**config.mk**
```make
export PLATFORM = asap7
export DESIGN_NAME = blink_fader
export DESIGN_NICKNAME = d
export VERILOG_FILES = /design/src/rtl/blink_fader.sv
export SDC_FILE = /design/constraint.sdc
export NUM_CORES = 1
export LEC_CHECK = 0
export BUFFER_PORTS_ARGS = -buffer_cell BUFx4_ASAP7_75t_R
export CORE_MARGIN = 2
export CORE_UTILIZATION = 57
export CORNER = TC
export CTS_CLUSTER_DIAMETER = 25
export CTS_CLUSTER_SIZE = 10
export DETAILED_ROUTE_END_ITERATION = 12
export GPL_ROUTABILITY_DRIVEN = 1
export PLACE_DENSITY = 0.77
export SLEW_MARGIN = 20
export SYNTH_ARGS = -nofsm -noshare
export SYNTH_HDL_FRONTEND = slang
export SYNTH_SLANG_ARGS = --single-unit
export TNS_END_PERCENT = 100
```
**constraint.sdc**
```tcl
# times in ps, capacitances in fF
create_clock -name clk -period 460 [get_ports clk]
set_clock_uncertainty 5 [all_clocks]
set_input_delay 92 -clock clk [delete_from_list [all_inputs] [get_ports clk]]
set_output_delay 92 -clock clk [all_outputs]
set_load 2 [all_outputs]
```
**src/rtl/blink_fader.sv**
```systemverilog
// LED fader: turns the blink generator's on/off level into a linearly ramping PWM drive,
// and flags a stall when the upstream wrap pulse stops arriving.
module blink_fader #(
  parameter int PWM_BITS = 8,
  parameter int STEP     = 1,
  parameter int WD_BITS  = 16
) (
  input  logic                clk,
  input  logic                rst,
  input  logic                led_in,
  input  logic                flg_in,
  output logic                pwm_out,
  output logic [PWM_BITS-1:0] duty,
  output logic [1:0]          state,
  output logic                stall
);

  localparam logic [1:0] OFF  = 2'd0;
  localparam logic [1:0] UP   = 2'd1;
  localparam logic [1:0] ON   = 2'd2;
  localparam logic [1:0] DOWN = 2'd3;

  localparam logic [PWM_BITS-1:0] DMAX   = '1;
  localparam logic [WD_BITS-1:0]  WMAX   = '1;
  localparam logic [PWM_BITS:0]   STEP_W = (PWM_BITS+1)'(STEP);

  logic [PWM_BITS-1:0] pwm_cnt;
  logic [PWM_BITS-1:0] duty_next;
  logic [PWM_BITS-1:0] duty_up;
  logic [PWM_BITS-1:0] duty_dn;
  logic [PWM_BITS:0]   sum_up;
  logic [1:0]          state_next;
  logic                period_end;
  logic [WD_BITS-1:0]  wd_cnt;
  logic [WD_BITS-1:0]  wd_next;

  assign period_end = (pwm_cnt == DMAX);

  // One extra bit of headroom so the step can saturate instead of wrapping.
  always_comb begin
    sum_up  = {1'b0, duty} + STEP_W;
    duty_up = (sum_up > {1'b0, DMAX}) ? DMAX : sum_up[PWM_BITS-1:0];
    duty_dn = ({1'b0, duty} < STEP_W) ? '0 : (duty - STEP_W[PWM_BITS-1:0]);
  end

  // A led_in reversal takes priority over a coincident period-end step.
  always_comb begin
    state_next = state;
    duty_next  = duty;
    case (state)
      OFF: begin
        duty_next = '0;
        if (led_in) state_next = UP;
      end
      UP: begin
        if (!led_in) begin
          state_next = DOWN;
        end else if (period_end) begin
          duty_next = duty_up;
          if (duty_up == DMAX) state_next = ON;
        end
      end
      ON: begin
        duty_next = DMAX;
        if (!led_in) state_next = DOWN;
      end
      default: begin
        if (led_in) begin
          state_next = UP;
        end else if (period_end) begin
          duty_next = duty_dn;
          if (duty_dn == '0) state_next = OFF;
        end
      end
    endcase
  end

  always_ff @(posedge clk or negedge rst) begin
    if (!rst) begin
      pwm_cnt <= '0;
      duty    <= '0;
      state   <= OFF;
      pwm_out <= 1'b0;
    end else begin
      pwm_cnt <= pwm_cnt + 1'b1;
      duty    <= duty_next;
      state   <= state_next;
      pwm_out <= (pwm_cnt < duty);
    end
  end

  always_comb begin
    if (flg_in)             wd_next = '0;
    else if (wd_cnt == WMAX) wd_next = WMAX;
    else                     wd_next = wd_cnt + 1'b1;
  end

  always_ff @(posedge clk or negedge rst) begin
    if (!rst) begin
      wd_cnt <= '0;
      stall  <= 1'b0;
    end else begin
      wd_cnt <= wd_next;
      stall  <= (wd_next == WMAX);
    end
  end

endmodule

```
==> impl_metrics.json, run 1 <==
{
  "status": "complete, no violations",
  "cts_tree": "done",
  "first_global_vias": 2148,
  "cp_slowest_cell": "DFFASRHQNx1",
  "die_area_um2": 138.3,
  "synth_area_um2": 34.35,
  "slowest_delay_ps": 81,
  "start_util_pct": 59.25,
  "post_cts_resized": 0,
  "grtUsageTotal_pct": 5.611,
  "io_pins": 16,
  "detail-route-antenna-nets": 0,
  "clockBufferDepth": 2,
  "max_freq_mhz": 2762,
  "leakagePower_nw": 26.99,
  "r2r_cells": 6,
  "min_period_ps": 362.0,
  "intPower_mw": 0.2246,
  "mostFrequentLayoutCells": "DFFASRHQNx1, TIEHIx1, INVx1, OR3x1, AOI21x1",
  "reg2reg_to": "stall$_DFF_PN0_",
  "power_density_nw_per_um2": 10030,
  "crit_buf_inv": 0,
  "synthCells": 243,
  "portBuffers": 15,
  "reg2reg_from": "wd_cnt[1]$_DFF_PN0_",
  "avgSynthCellArea_um2": 0.1414,
  "peakVddDrop_mv": 2.333,
  "crit_fanout": 6,
  "r2r_setup_slack_ps": 98,
  "overflow": 0,
  "hold_viol": 0,
  "route.m3.wl_um": 320,
  "vias_per_cell": 7.209,
  "grt_pass1_wl_mm": 1.014,
  "fillers": 326,
  "cap_violations": 0,
  "slew_violations": 0,
  "switching_power_mw": 0.1653,
  "die_y_um": 11.76,
  "wl_um": 630,
  "path_class": "flop to flop",
  "wl_per_cell_um": 1.826,
  "placementRows": 28,
  "final_cells": 345,
  "yosys_warnings": 1,
  "drc": 0,
  "n_antenna_cell": 0,
  "finalSetupViolCount": 0,
  "synthDistinctLibCells": 33,
  "clock_tree.root_cell": "BUFx2",
  "area_delta_synth_final_pct": 13.24,
  "place_inst": 338,
  "wl_m2_um": 230,
  "fin_nets": 293,
  "rsz0062_at_grt": "no",
  "hold_buffers": 0,
  "yosysSeqAreaShare_pct": 39.73,
  "min_period_over_period_pct": 78.70,
  "gp_congestion": 0.5681,
  "vias": 2487,
  "clk_pin_slew_ps": 32,
  "swShare_pct": 42.39,
  "synth_seq_cells": 36,
  "drt_iter0_drc": 92,
  "grt_start_max_net_pins": 37,
  "wl_m4_um": 68,
  "cp-start-kind": "flop",
  "numCtsBuffers": 5,
  "min_path_type": "input port to async pin",
  "cts.sinks": 36,
  "crit_required_ps": 490,
  "drive_gt1_share_pct": 28.37,
  "crit_chain": "OR5x1 > OR4x1 > OR3x2 > OAI21x1 > AND3x4 > AND4x2",
  "setup_tns_ps": 0,
  "firstDrtPassIters": 4,
  "insertion_delay_ps": 53,
  "core_um2": 57.97,
  "path_delay_family": "simple AND/OR/NAND/NOR gates",
  "arrival_ps": 392,
  "cts_setup_buffers": 0,
  "end_kind": "flop",
  "p_comb_share_pct": 55.7,
  "seqPwrFrac_pct": 30.8,
  "slew_headroom_pct": 67.29,
  "dpl.hpwl_um": 447.9,
  "die_w_um": 11.76,
  "cts_htree_levels": 2,
  "worst_slew_pin_slew_ps": 104.7,
  "path_depth": 6,
  "p_clk_share_pct": 13.5
}
## power groups by stage
stage | registers, mW | clock network [mW] | logic (mW)
2_1_floorplan | 0.0971 | 0 | 0.204
3_3_place_gp | 0.122 | 0 | 0.216
3_5_place_dp | 0.122 | 0 | 0.216
4_1_cts | 0.120 | 0.0531 | 0.217
5_1_grt | 0.122 | 0.0562 | 0.227
6_report | 0.120 | 0.0527 | 0.217
## cell families (layout without fill, tap and decap cells)
logic type      after synthesis  in the layout  share of synthesized area [%]
simple gates                 82             82                          22.50
other cells                   1             36                         0.1273
flops                        36             36                          39.73
fa+ha+maj                     1              1                         0.3820
compound gates               68             68                          23.13
xor+xnor                     18             18                          8.404
buf+inv                      37             48                          5.730
## per-stage QoR
| stage | area (um2) | power (mW) | hold WS [ps] | setup WS (ps) | utilization, % |
|---|---|---|---|---|---|
| CTS | 38.90 | 0.3901 | 45.08 | 99.50 | 67.10 |
| floorplan | 35.88 | 0.3014 | 53.98 | 115.2 | - |
| detailed placement | 38.26 | 0.3385 | 59.84 | 103.8 | 66.00 |
| global route | 38.90 | 0.4045 | 40.23 | 89.63 | 67.10 |
| finish | 38.90 | 0.3900 | 42.39 | 97.97 | 67.10 |
| global placement | 38.26 | 0.3374 | 57.84 | 108.6 | 66.00 |
## worst max path at each step
stage                        startpoint         endpoint  slack [ps]
finish              wd_cnt[1]$_DFF_PN0_  stall$_DFF_PN0_          98
global route        wd_cnt[1]$_DFF_PN0_  stall$_DFF_PN0_          90
CTS                 wd_cnt[1]$_DFF_PN0_  stall$_DFF_PN0_         100
detailed placement  wd_cnt[1]$_DFF_PN0_  stall$_DFF_PN0_         104
global placement    wd_cnt[1]$_DFF_PN0_  stall$_DFF_PN0_         109
floorplan           wd_cnt[1]$_DFF_PN0_  stall$_DFF_PN0_         115
## per-layer routing
metal	GRT usage (%)	vias up	part of all wire, %
M3	11.16	170	51
M4	1.743	16	11
M6	0	0	0
M5	1.224	0	1.6
M7	0	-	0
M2	13.13	1380	37
M1	-	921	-
## flip-flops by register name, indices dropped and copies added, names as in the netlist
name,count
wd_cnt,16
pwm_out,1
stall,1
pwm_cnt,8
duty,8
state,2
## cells in the mapped netlist, drive strengths merged
library cell | count | area share (%)
AND2 | 11 | 2.8
AND3 | 10 | 2.9
AND4 | 2 | 0.64
AND5 | 1 | 0.34
AO21 | 11 | 2.8
AO22 | 1 | 0.38
AO221 | 3 | 1.3
AO32 | 3 | 1.0
AOI21 | 16 | 5.4
AOI22 | 1 | 0.42
BUF | 12 | 2.5
DFFASRHQN | 36 | 40
INV | 25 | 3.2
MAJ | 1 | 0.38
NAND2 | 9 | 2.3
NOR2 | 6 | 1.5
OA21 | 9 | 2.7
OA211 | 5 | 1.7
OA22 | 2 | 0.85
OA222 | 2 | 1.0
OA31 | 1 | 0.64
OAI21 | 12 | 4.1
OAI22 | 2 | 0.85
OR2 | 7 | 1.8
OR3 | 17 | 4.4
OR4 | 14 | 4.2
OR5 | 5 | 1.7
TIEHI | 1 | 0.13
XNOR2 | 11 | 5.1
XOR2 | 7 | 3.3
## final cells by class
type / count / area (um2) / share of cell area [%]
Multi-Input combinational cell: 169 / 18.69 / 48.05
Sequential cell: 36 / 13.65 / 35.08
Tap cell: 56 / 1.633 / 4.198
Timing Repair Buffer: 16 / 1.618 / 4.160
Tie cell: 36 / 1.575 / 4.048
Inverter: 25 / 1.094 / 2.811
Clock buffer: 7 / 0.6415 / 1.649
Power figures use the tool's default switching activity.
==> run 2, diff against run 1 <==
--- a/config.mk
+++ b/config.mk
@@ -7,13 +7,13 @@
 export LEC_CHECK = 0
 export BUFFER_PORTS_ARGS = -buffer_cell BUFx4_ASAP7_75t_R
 export CORE_MARGIN = 2
-export CORE_UTILIZATION = 57
+export CORE_UTILIZATION = 55
 export CORNER = TC
 export CTS_CLUSTER_DIAMETER = 25
 export CTS_CLUSTER_SIZE = 10
 export DETAILED_ROUTE_END_ITERATION = 12
 export GPL_ROUTABILITY_DRIVEN = 1
-export PLACE_DENSITY = 0.77
+export PLACE_DENSITY = 0.78
 export SLEW_MARGIN = 20
 export SYNTH_ARGS = -nofsm -noshare
 export SYNTH_HDL_FRONTEND = slang
==> constraint.sdc (replaced) <==
# times in ps, capacitances in fF
create_clock -name clk -period 300 [get_ports clk]
set_clock_uncertainty 5 [all_clocks]
set_input_delay 60 -clock clk [delete_from_list [all_inputs] [get_ports clk]]
set_output_delay 60 -clock clk [all_outputs]
set_load 2 [all_outputs]
==> run 2 against run 1 <==
Against the previous run:
- the run now ends with setup timing unresolved
- count of clock-buffer cells in the layout is the same
- sequential share of layout area decreased by 3.1 points
- final cell count is 12% higher
- via count is 6.2% higher
- combinational power rose by 87%
- first-iteration DRC count increased by 48%
- highest routed layer unchanged
- total power is 66% higher
- design area is 9.8% higher
- routed wire length grew 4.4%
- global-route usage up 0.21 points
- sequential power is 33% higher
- critical path type unchanged
==> impl_metrics.json, run 2 (same netlist as run 1, synthesis figures left out) <==
{
  "wl_per_cell_um": 1.705,
  "cap_violations": 0,
  "core_um2": 59.19,
  "crit_required_ps": 331,
  "cts_htree_levels": 2,
  "wl_m4_um": 77,
  "gp_congestion": 0.5589,
  "crit_fanout": 4,
  "start_util_pct": 58.03,
  "slowest_delay_ps": 66,
  "multi_input_area_um2": 18.87,
  "top_regs": "wd_cnt: 16 flops, duty: 8 flops, pwm_cnt: 8 flops",
  "fillers": 324,
  "crit_path_start": "wd_cnt[3]$_DFF_PN0_",
  "dpl_cell_area_um2": 41.55,
  "cts.sinks": 36,
  "first_global_vias": 2416,
  "vias_per_cell": 6.842,
  "grt_pass1_wl_mm": 1.077,
  "route.m3.wl_um": 330,
  "crit_chain": "OR5x1 > OR4x1 > OR3x2 > OAI21x1 > AND3x4 > AND4x2",
  "placementRows": 28,
  "overflow": 0,
  "cts_tree": "done",
  "path_class": "flop to flop",
  "register_area_um2": 13.65,
  "die_y_um": 11.90,
  "cp-start-kind": "flop",
  "place_ws_ps": -10.44,
  "io_pins": 16,
  "fin_nets": 333,
  "slew_headroom_pct": 72.43,
  "numCtsBuffers": 5,
  "leakagePower_nw": 34.00,
  "clk_pin_slew_ps": 36,
  "wl_um": 658,
  "drt_iter0_drc": 136,
  "violations": "setup timing",
  "finalSetupViolCount": 1,
  "min_period_ps": 308.6,
  "max_freq_mhz": 3241,
  "drive_gt1_share_pct": 37.88,
  "setup_tns_ps": -8.551,
  "reg2reg_to": "stall$_DFF_PN0_",
  "clock_tree.root_cell": "BUFx2",
  "setup_ws_ps": -8.551,
  "portBuffers": 15,
  "slew_violations": 0,
  "min_path_type": "input port to async pin",
  "area_delta_synth_final_pct": 24.32,
  "vias": 2641,
  "n_antenna_cell": 0,
  "detail-route-antenna-nets": 0,
  "reg2reg_from": "wd_cnt[3]$_DFF_PN0_",
  "largest_reg_flops": 16,
  "firstDrtPassIters": 4,
  "regMostFlops": "wd_cnt",
  "crit_buf_inv": 0,
  "clockBufferDepth": 2,
  "grtUsageTotal_pct": 5.823,
  "r2r_cells": 6,
  "die_w_um": 11.90,
  "path_delay_family": "simple AND/OR/NAND/NOR gates",
  "power_density_nw_per_um2": 15130,
  "end_kind": "flop",
  "die_area_um2": 141.7,
  "wl_m2_um": 237,
  "fin_total_pwr_mw": 0.6463,
  "design_area_um2": 42.70,
  "status": "complete, but fails checks",
  "rsz0062_at_grt": "yes",
  "grt_start_max_net_pins": 37,
  "worst_slew_pin_slew_ps": 88.23,
  "drc": 0,
  "hold_viol": 0,
  "r2r_setup_slack_ps": -9,
  "insertion_delay_ps": 53,
  "mostFrequentLayoutCells": "BUFx3, DFFASRHQNx1, TIEHIx1, INVx1",
  "dpl.hpwl_um": 501,
  "min_period_over_period_pct": 102.9,
  "arrival_ps": 339,
  "cp_slowest_cell": "DFFASRHQNx1",
  "final_common_cell": "BUFx3",
  "peakVddDrop_mv": 3.717
}
-- run 2: cell types whose count changed in the layout (fill, tap and decap cells not counted), sizes merged --
| cell | before | now |
|---|---|---|
| INV | 25 | 26 |
| BUF | 23 | 63 |
-- run 2: routing by layer --
layer	share of wire [%]	global-route usage [%]	up-vias
M1	-	-	1002
M4	12	1.666	19
M3	50	11.91	169
M2	36	13.38	1451
M7	0	0	-
M6	0	0	0
M5	1.8	1.181	0
-- run 2: worst register-to-register path, stage by stage (launching register included) --
cell         delay (ps)
DFFASRHQNx1          66
OR5x1                56
OR4x1                45
OR3x2                43
OAI21x1              16
AND3x4               29
AND4x2               33
-- run 2: power breakdown --
part           switching (mW)  internal [mW]
combinational           0.194          0.211
clock                  0.0482         0.0330
sequential             0.0255          0.134
total                   0.268          0.378
-- run 2: how the worst max path moves through the flow --
| stage | cells past startpoint | to |
|---|---|---|
| finish | 6 | stall$_DFF_PN0_ |
| CTS | 6 | stall$_DFF_PN0_ |
| floorplan | 6 | stall$_DFF_PN0_ |
| global placement | 6 | stall$_DFF_PN0_ |
| detailed placement | 6 | stall$_DFF_PN0_ |
| global route | 6 | stall$_DFF_PN0_ |
-- run 2: per-stage QoR --
stage          hold WS, ps  util, %  std cells
3_5_place_dp         66.43    70.20        375
2_1_floorplan        33.84        -        278
6_report             7.810    72.14        386
4_1_cts              9.666    71.67        385
5_1_grt              6.425    72.14        386
3_3_place_gp         65.76    70.20        375
-- run 2: repair_timing --
item                       CTS  global route
setup endpoints to repair    2             3
resized for setup            0             2
pin swaps                    0             3
setup buffers                2             1
hold buffers                 0             0
-- run 2: area by class of cell --
cell class | instances | area share (%)
tie cells | 36 | 3.687
repair buffers | 56 | 12.12
flip-flops and latches | 36 | 31.96
well taps | 56 | 3.824
clock buffers | 7 | 1.434
multi-input cells | 169 | 44.18
inverters | 25 | 2.595
clock inverters | 1 | 0.2048
==> run 3, diff against run 2 <==
--- a/config.mk
+++ b/config.mk
@@ -6,14 +6,15 @@
 export NUM_CORES = 1
 export LEC_CHECK = 0
 export BUFFER_PORTS_ARGS = -buffer_cell BUFx4_ASAP7_75t_R
-export CORE_MARGIN = 2
-export CORE_UTILIZATION = 55
+export CELL_PAD_IN_SITES_DETAIL_PLACEMENT = 1
+export CELL_PAD_IN_SITES_GLOBAL_PLACEMENT = 2
+export CORE_UTILIZATION = 38
 export CORNER = TC
 export CTS_CLUSTER_DIAMETER = 25
 export CTS_CLUSTER_SIZE = 10
 export DETAILED_ROUTE_END_ITERATION = 12
 export GPL_ROUTABILITY_DRIVEN = 1
-export PLACE_DENSITY = 0.78
+export PLACE_DENSITY_LB_ADDON = 0.1
 export SLEW_MARGIN = 20
 export SYNTH_ARGS = -nofsm -noshare
 export SYNTH_HDL_FRONTEND = slang
==> run 3 against run 2 <==
Against the previous run:
- the run still ends with setup timing unresolved
- final cell count increased by 4.7%
- die area decreased by 6.5%
- sequential cell count unchanged
- global-route usage increased by 0.96 points
- fmax increased by 0.72%
- combinational power increased by 3%
- worst setup slack improved by 2.2 ps
- utilization decreased by 22 points
- routed wire length increased by 9.9%
- sequential power decreased by 6%
- total power increased by 2.6%
- critical endpoint unchanged
- highest routed layer unchanged
==> impl_metrics.json, run 3 (same netlist as run 1, synthesis figures left out) <==
{
  "status": "complete, but fails checks",
  "violations": "setup timing",
  "regMostFlops": "wd_cnt",
  "firstDrtPassIters": 3,
  "die_area_um2": 132.4,
  "path_class": "flop to flop",
  "cp-start-kind": "flop",
  "hold_viol": 0,
  "worst_slew_pin_slew_ps": 97.43,
  "max_freq_mhz": 3264,
  "min_path_type": "input port to async pin",
  "insertion_delay_ps": 54,
  "use_m3_pct": 13.26,
  "route.m3.wl_um": 349,
  "power_density_nw_per_um2": 15220,
  "crit_required_ps": 333,
  "largest_reg_flops": 16,
  "place_ws_ps": -13.80,
  "multi_input_area_um2": 18.69,
  "grtUsagem2_pct": 16.81,
  "numCtsBuffers": 5,
  "grt_pass1_wl_mm": 1.177,
  "mostFrequentLayoutCells": "BUFx3, DFFASRHQNx1, TIEHIx1, INVx1",
  "fin_nets": 339,
  "arrival_ps": 339,
  "leakagePower_nw": 35.41,
  "peakVddDrop_mv": 4.771,
  "dpl.hpwl_um": 541.6,
  "crit_fanout": 4,
  "wl_per_cell_um": 1.790,
  "vias": 2638,
  "wl_m4_um": 40,
  "core_um2": 86.75,
  "rsz0062_at_grt": "yes",
  "die_y_um": 11.51,
  "grtUsageTotal_pct": 6.788,
  "grt_start_max_net_pins": 37,
  "first_global_vias": 2518,
  "cts_tree": "done",
  "clockBufferDepth": 2,
  "detail-route-antenna-nets": 0,
  "fillers": 604,
  "register_area_um2": 13.65,
  "dpl_cell_area_um2": 42.08,
  "area_delta_synth_final_pct": 26.87,
  "top_regs": "wd_cnt: 16 flops, duty: 8 flops, pwm_cnt: 8 flops",
  "n_antenna_cell": 0,
  "end_kind": "flop",
  "finalSetupViolCount": 1,
  "portBuffers": 15,
  "overflow": 0,
  "drive_gt1_share_pct": 38.39,
  "placementRows": 34,
  "slew_violations": 0,
  "cts_htree_levels": 2,
  "cts.sinks": 36,
  "min_period_ps": 306.3,
  "use_m4_pct": 1.584,
  "hold_buffers": 0,
  "cap_violations": 0,
  "drt_iter0_drc": 29,
  "wl_m2_um": 320,
  "clock_tree.root_cell": "BUFx2",
  "slew_headroom_pct": 69.55,
  "final_common_cell": "BUFx3",
  "setup_ws_ps": -6.340,
  "design_area_um2": 43.58,
  "vias_per_cell": 6.530,
  "die_w_um": 11.51,
  "io_pins": 16,
  "gp_congestion": 0.5140,
  "clk_pin_slew_ps": 37,
  "start_util_pct": 39.60,
  "wl_um": 723,
  "fin_total_pwr_mw": 0.6633,
  "min_period_over_period_pct": 102.1,
  "drc": 0,
  "globalRoute.busiestLayer": "M2"
}
run 3: cell types whose count changed in the layout (fill, tap and decap cells not counted):
cell	before	now
BUFx2	6	5
BUFx3	40	45
BUFx10	0	1
BUFx4f	0	1
INVx2	1	0
INVx4	1	0
INVx1	24	25
AND5x2	1	0
AND5x1	0	1
INVx6	0	1
run 3: critical path: stages (launching register included):
cell	delay [ps]
DFFASRHQNx1	68
OR5x1	55
OR4x1	43
OR3x2	42
OAI21x1	16
AND3x4	29
AND4x2	33
run 3: timing repair:
action                                  4_1_cts  5_1_grt
endpoints found under the hold margin         0        0
endpoints found under the setup margin        9        6
gates resized for setup                       0        1
setup buffers                                 2        5
cloned                                        0        0
pin swaps                                     1        3
run 3: final timing paths:
check,from,endpoint,slack (ps),cells after the start
max in group asynchronous,rst,wd_cnt[4]$_DFF_PN0_,246,1
max reg2reg,wd_cnt[1]$_DFF_PN0_,stall$_DFF_PN0_,-6,6
min,rst,pwm_cnt[1]$_DFF_PN0_,7,1
max,wd_cnt[1]$_DFF_PN0_,stall$_DFF_PN0_,-6,6
min reg2reg,pwm_cnt[0]$_DFF_PN0_,pwm_cnt[0]$_DFF_PN0_,64,1
min in group clk,flg_in,wd_cnt[10]$_DFF_PN0_,25,2
run 3: final cells by class:
cell class              instances  area share (%)
clock buffers                   7           1.706
inverters                      25           2.509
flip-flops and latches         36           31.31
tie cells                      36           3.613
clock inverters                 1          0.2676
repair buffers                 62           13.15
well taps                      68           4.550
multi-input cells             169           42.89
run 3: per-stage QoR:
step	instances	TNS [ps]	util [%]	hold slack, ps
after floorplan	278	-101.6	-	33.84
final	404	-6.340	50.24	7.032
after CTS	399	-5.174	49.70	7.171
after detailed placement	389	-29.07	48.50	66.32
after global placement	389	-17.46	48.50	66.28
after global routing	404	-16.23	50.24	5.819
run 3: where the power goes:
group | internal [mW] | leakage, nW | total [mW] | switching [mW]
clock | 0.0444 | 1.04 | 0.0966 | 0.0522
sequential | 0.134 | 5.87 | 0.150 | 0.0162
combinational | 0.213 | 28.5 | 0.417 | 0.204
total | 0.391 | 35.4 | 0.663 | 0.272
run 3: metal layers:
layer / share of wire (%) / vias to the layer above
M1: - / 1014
M2: 44 / 1506
M3: 48 / 102
M4: 5.5 / 16
M5: 1.8 / 0
M6: 0 / 0
M7: 0 / -
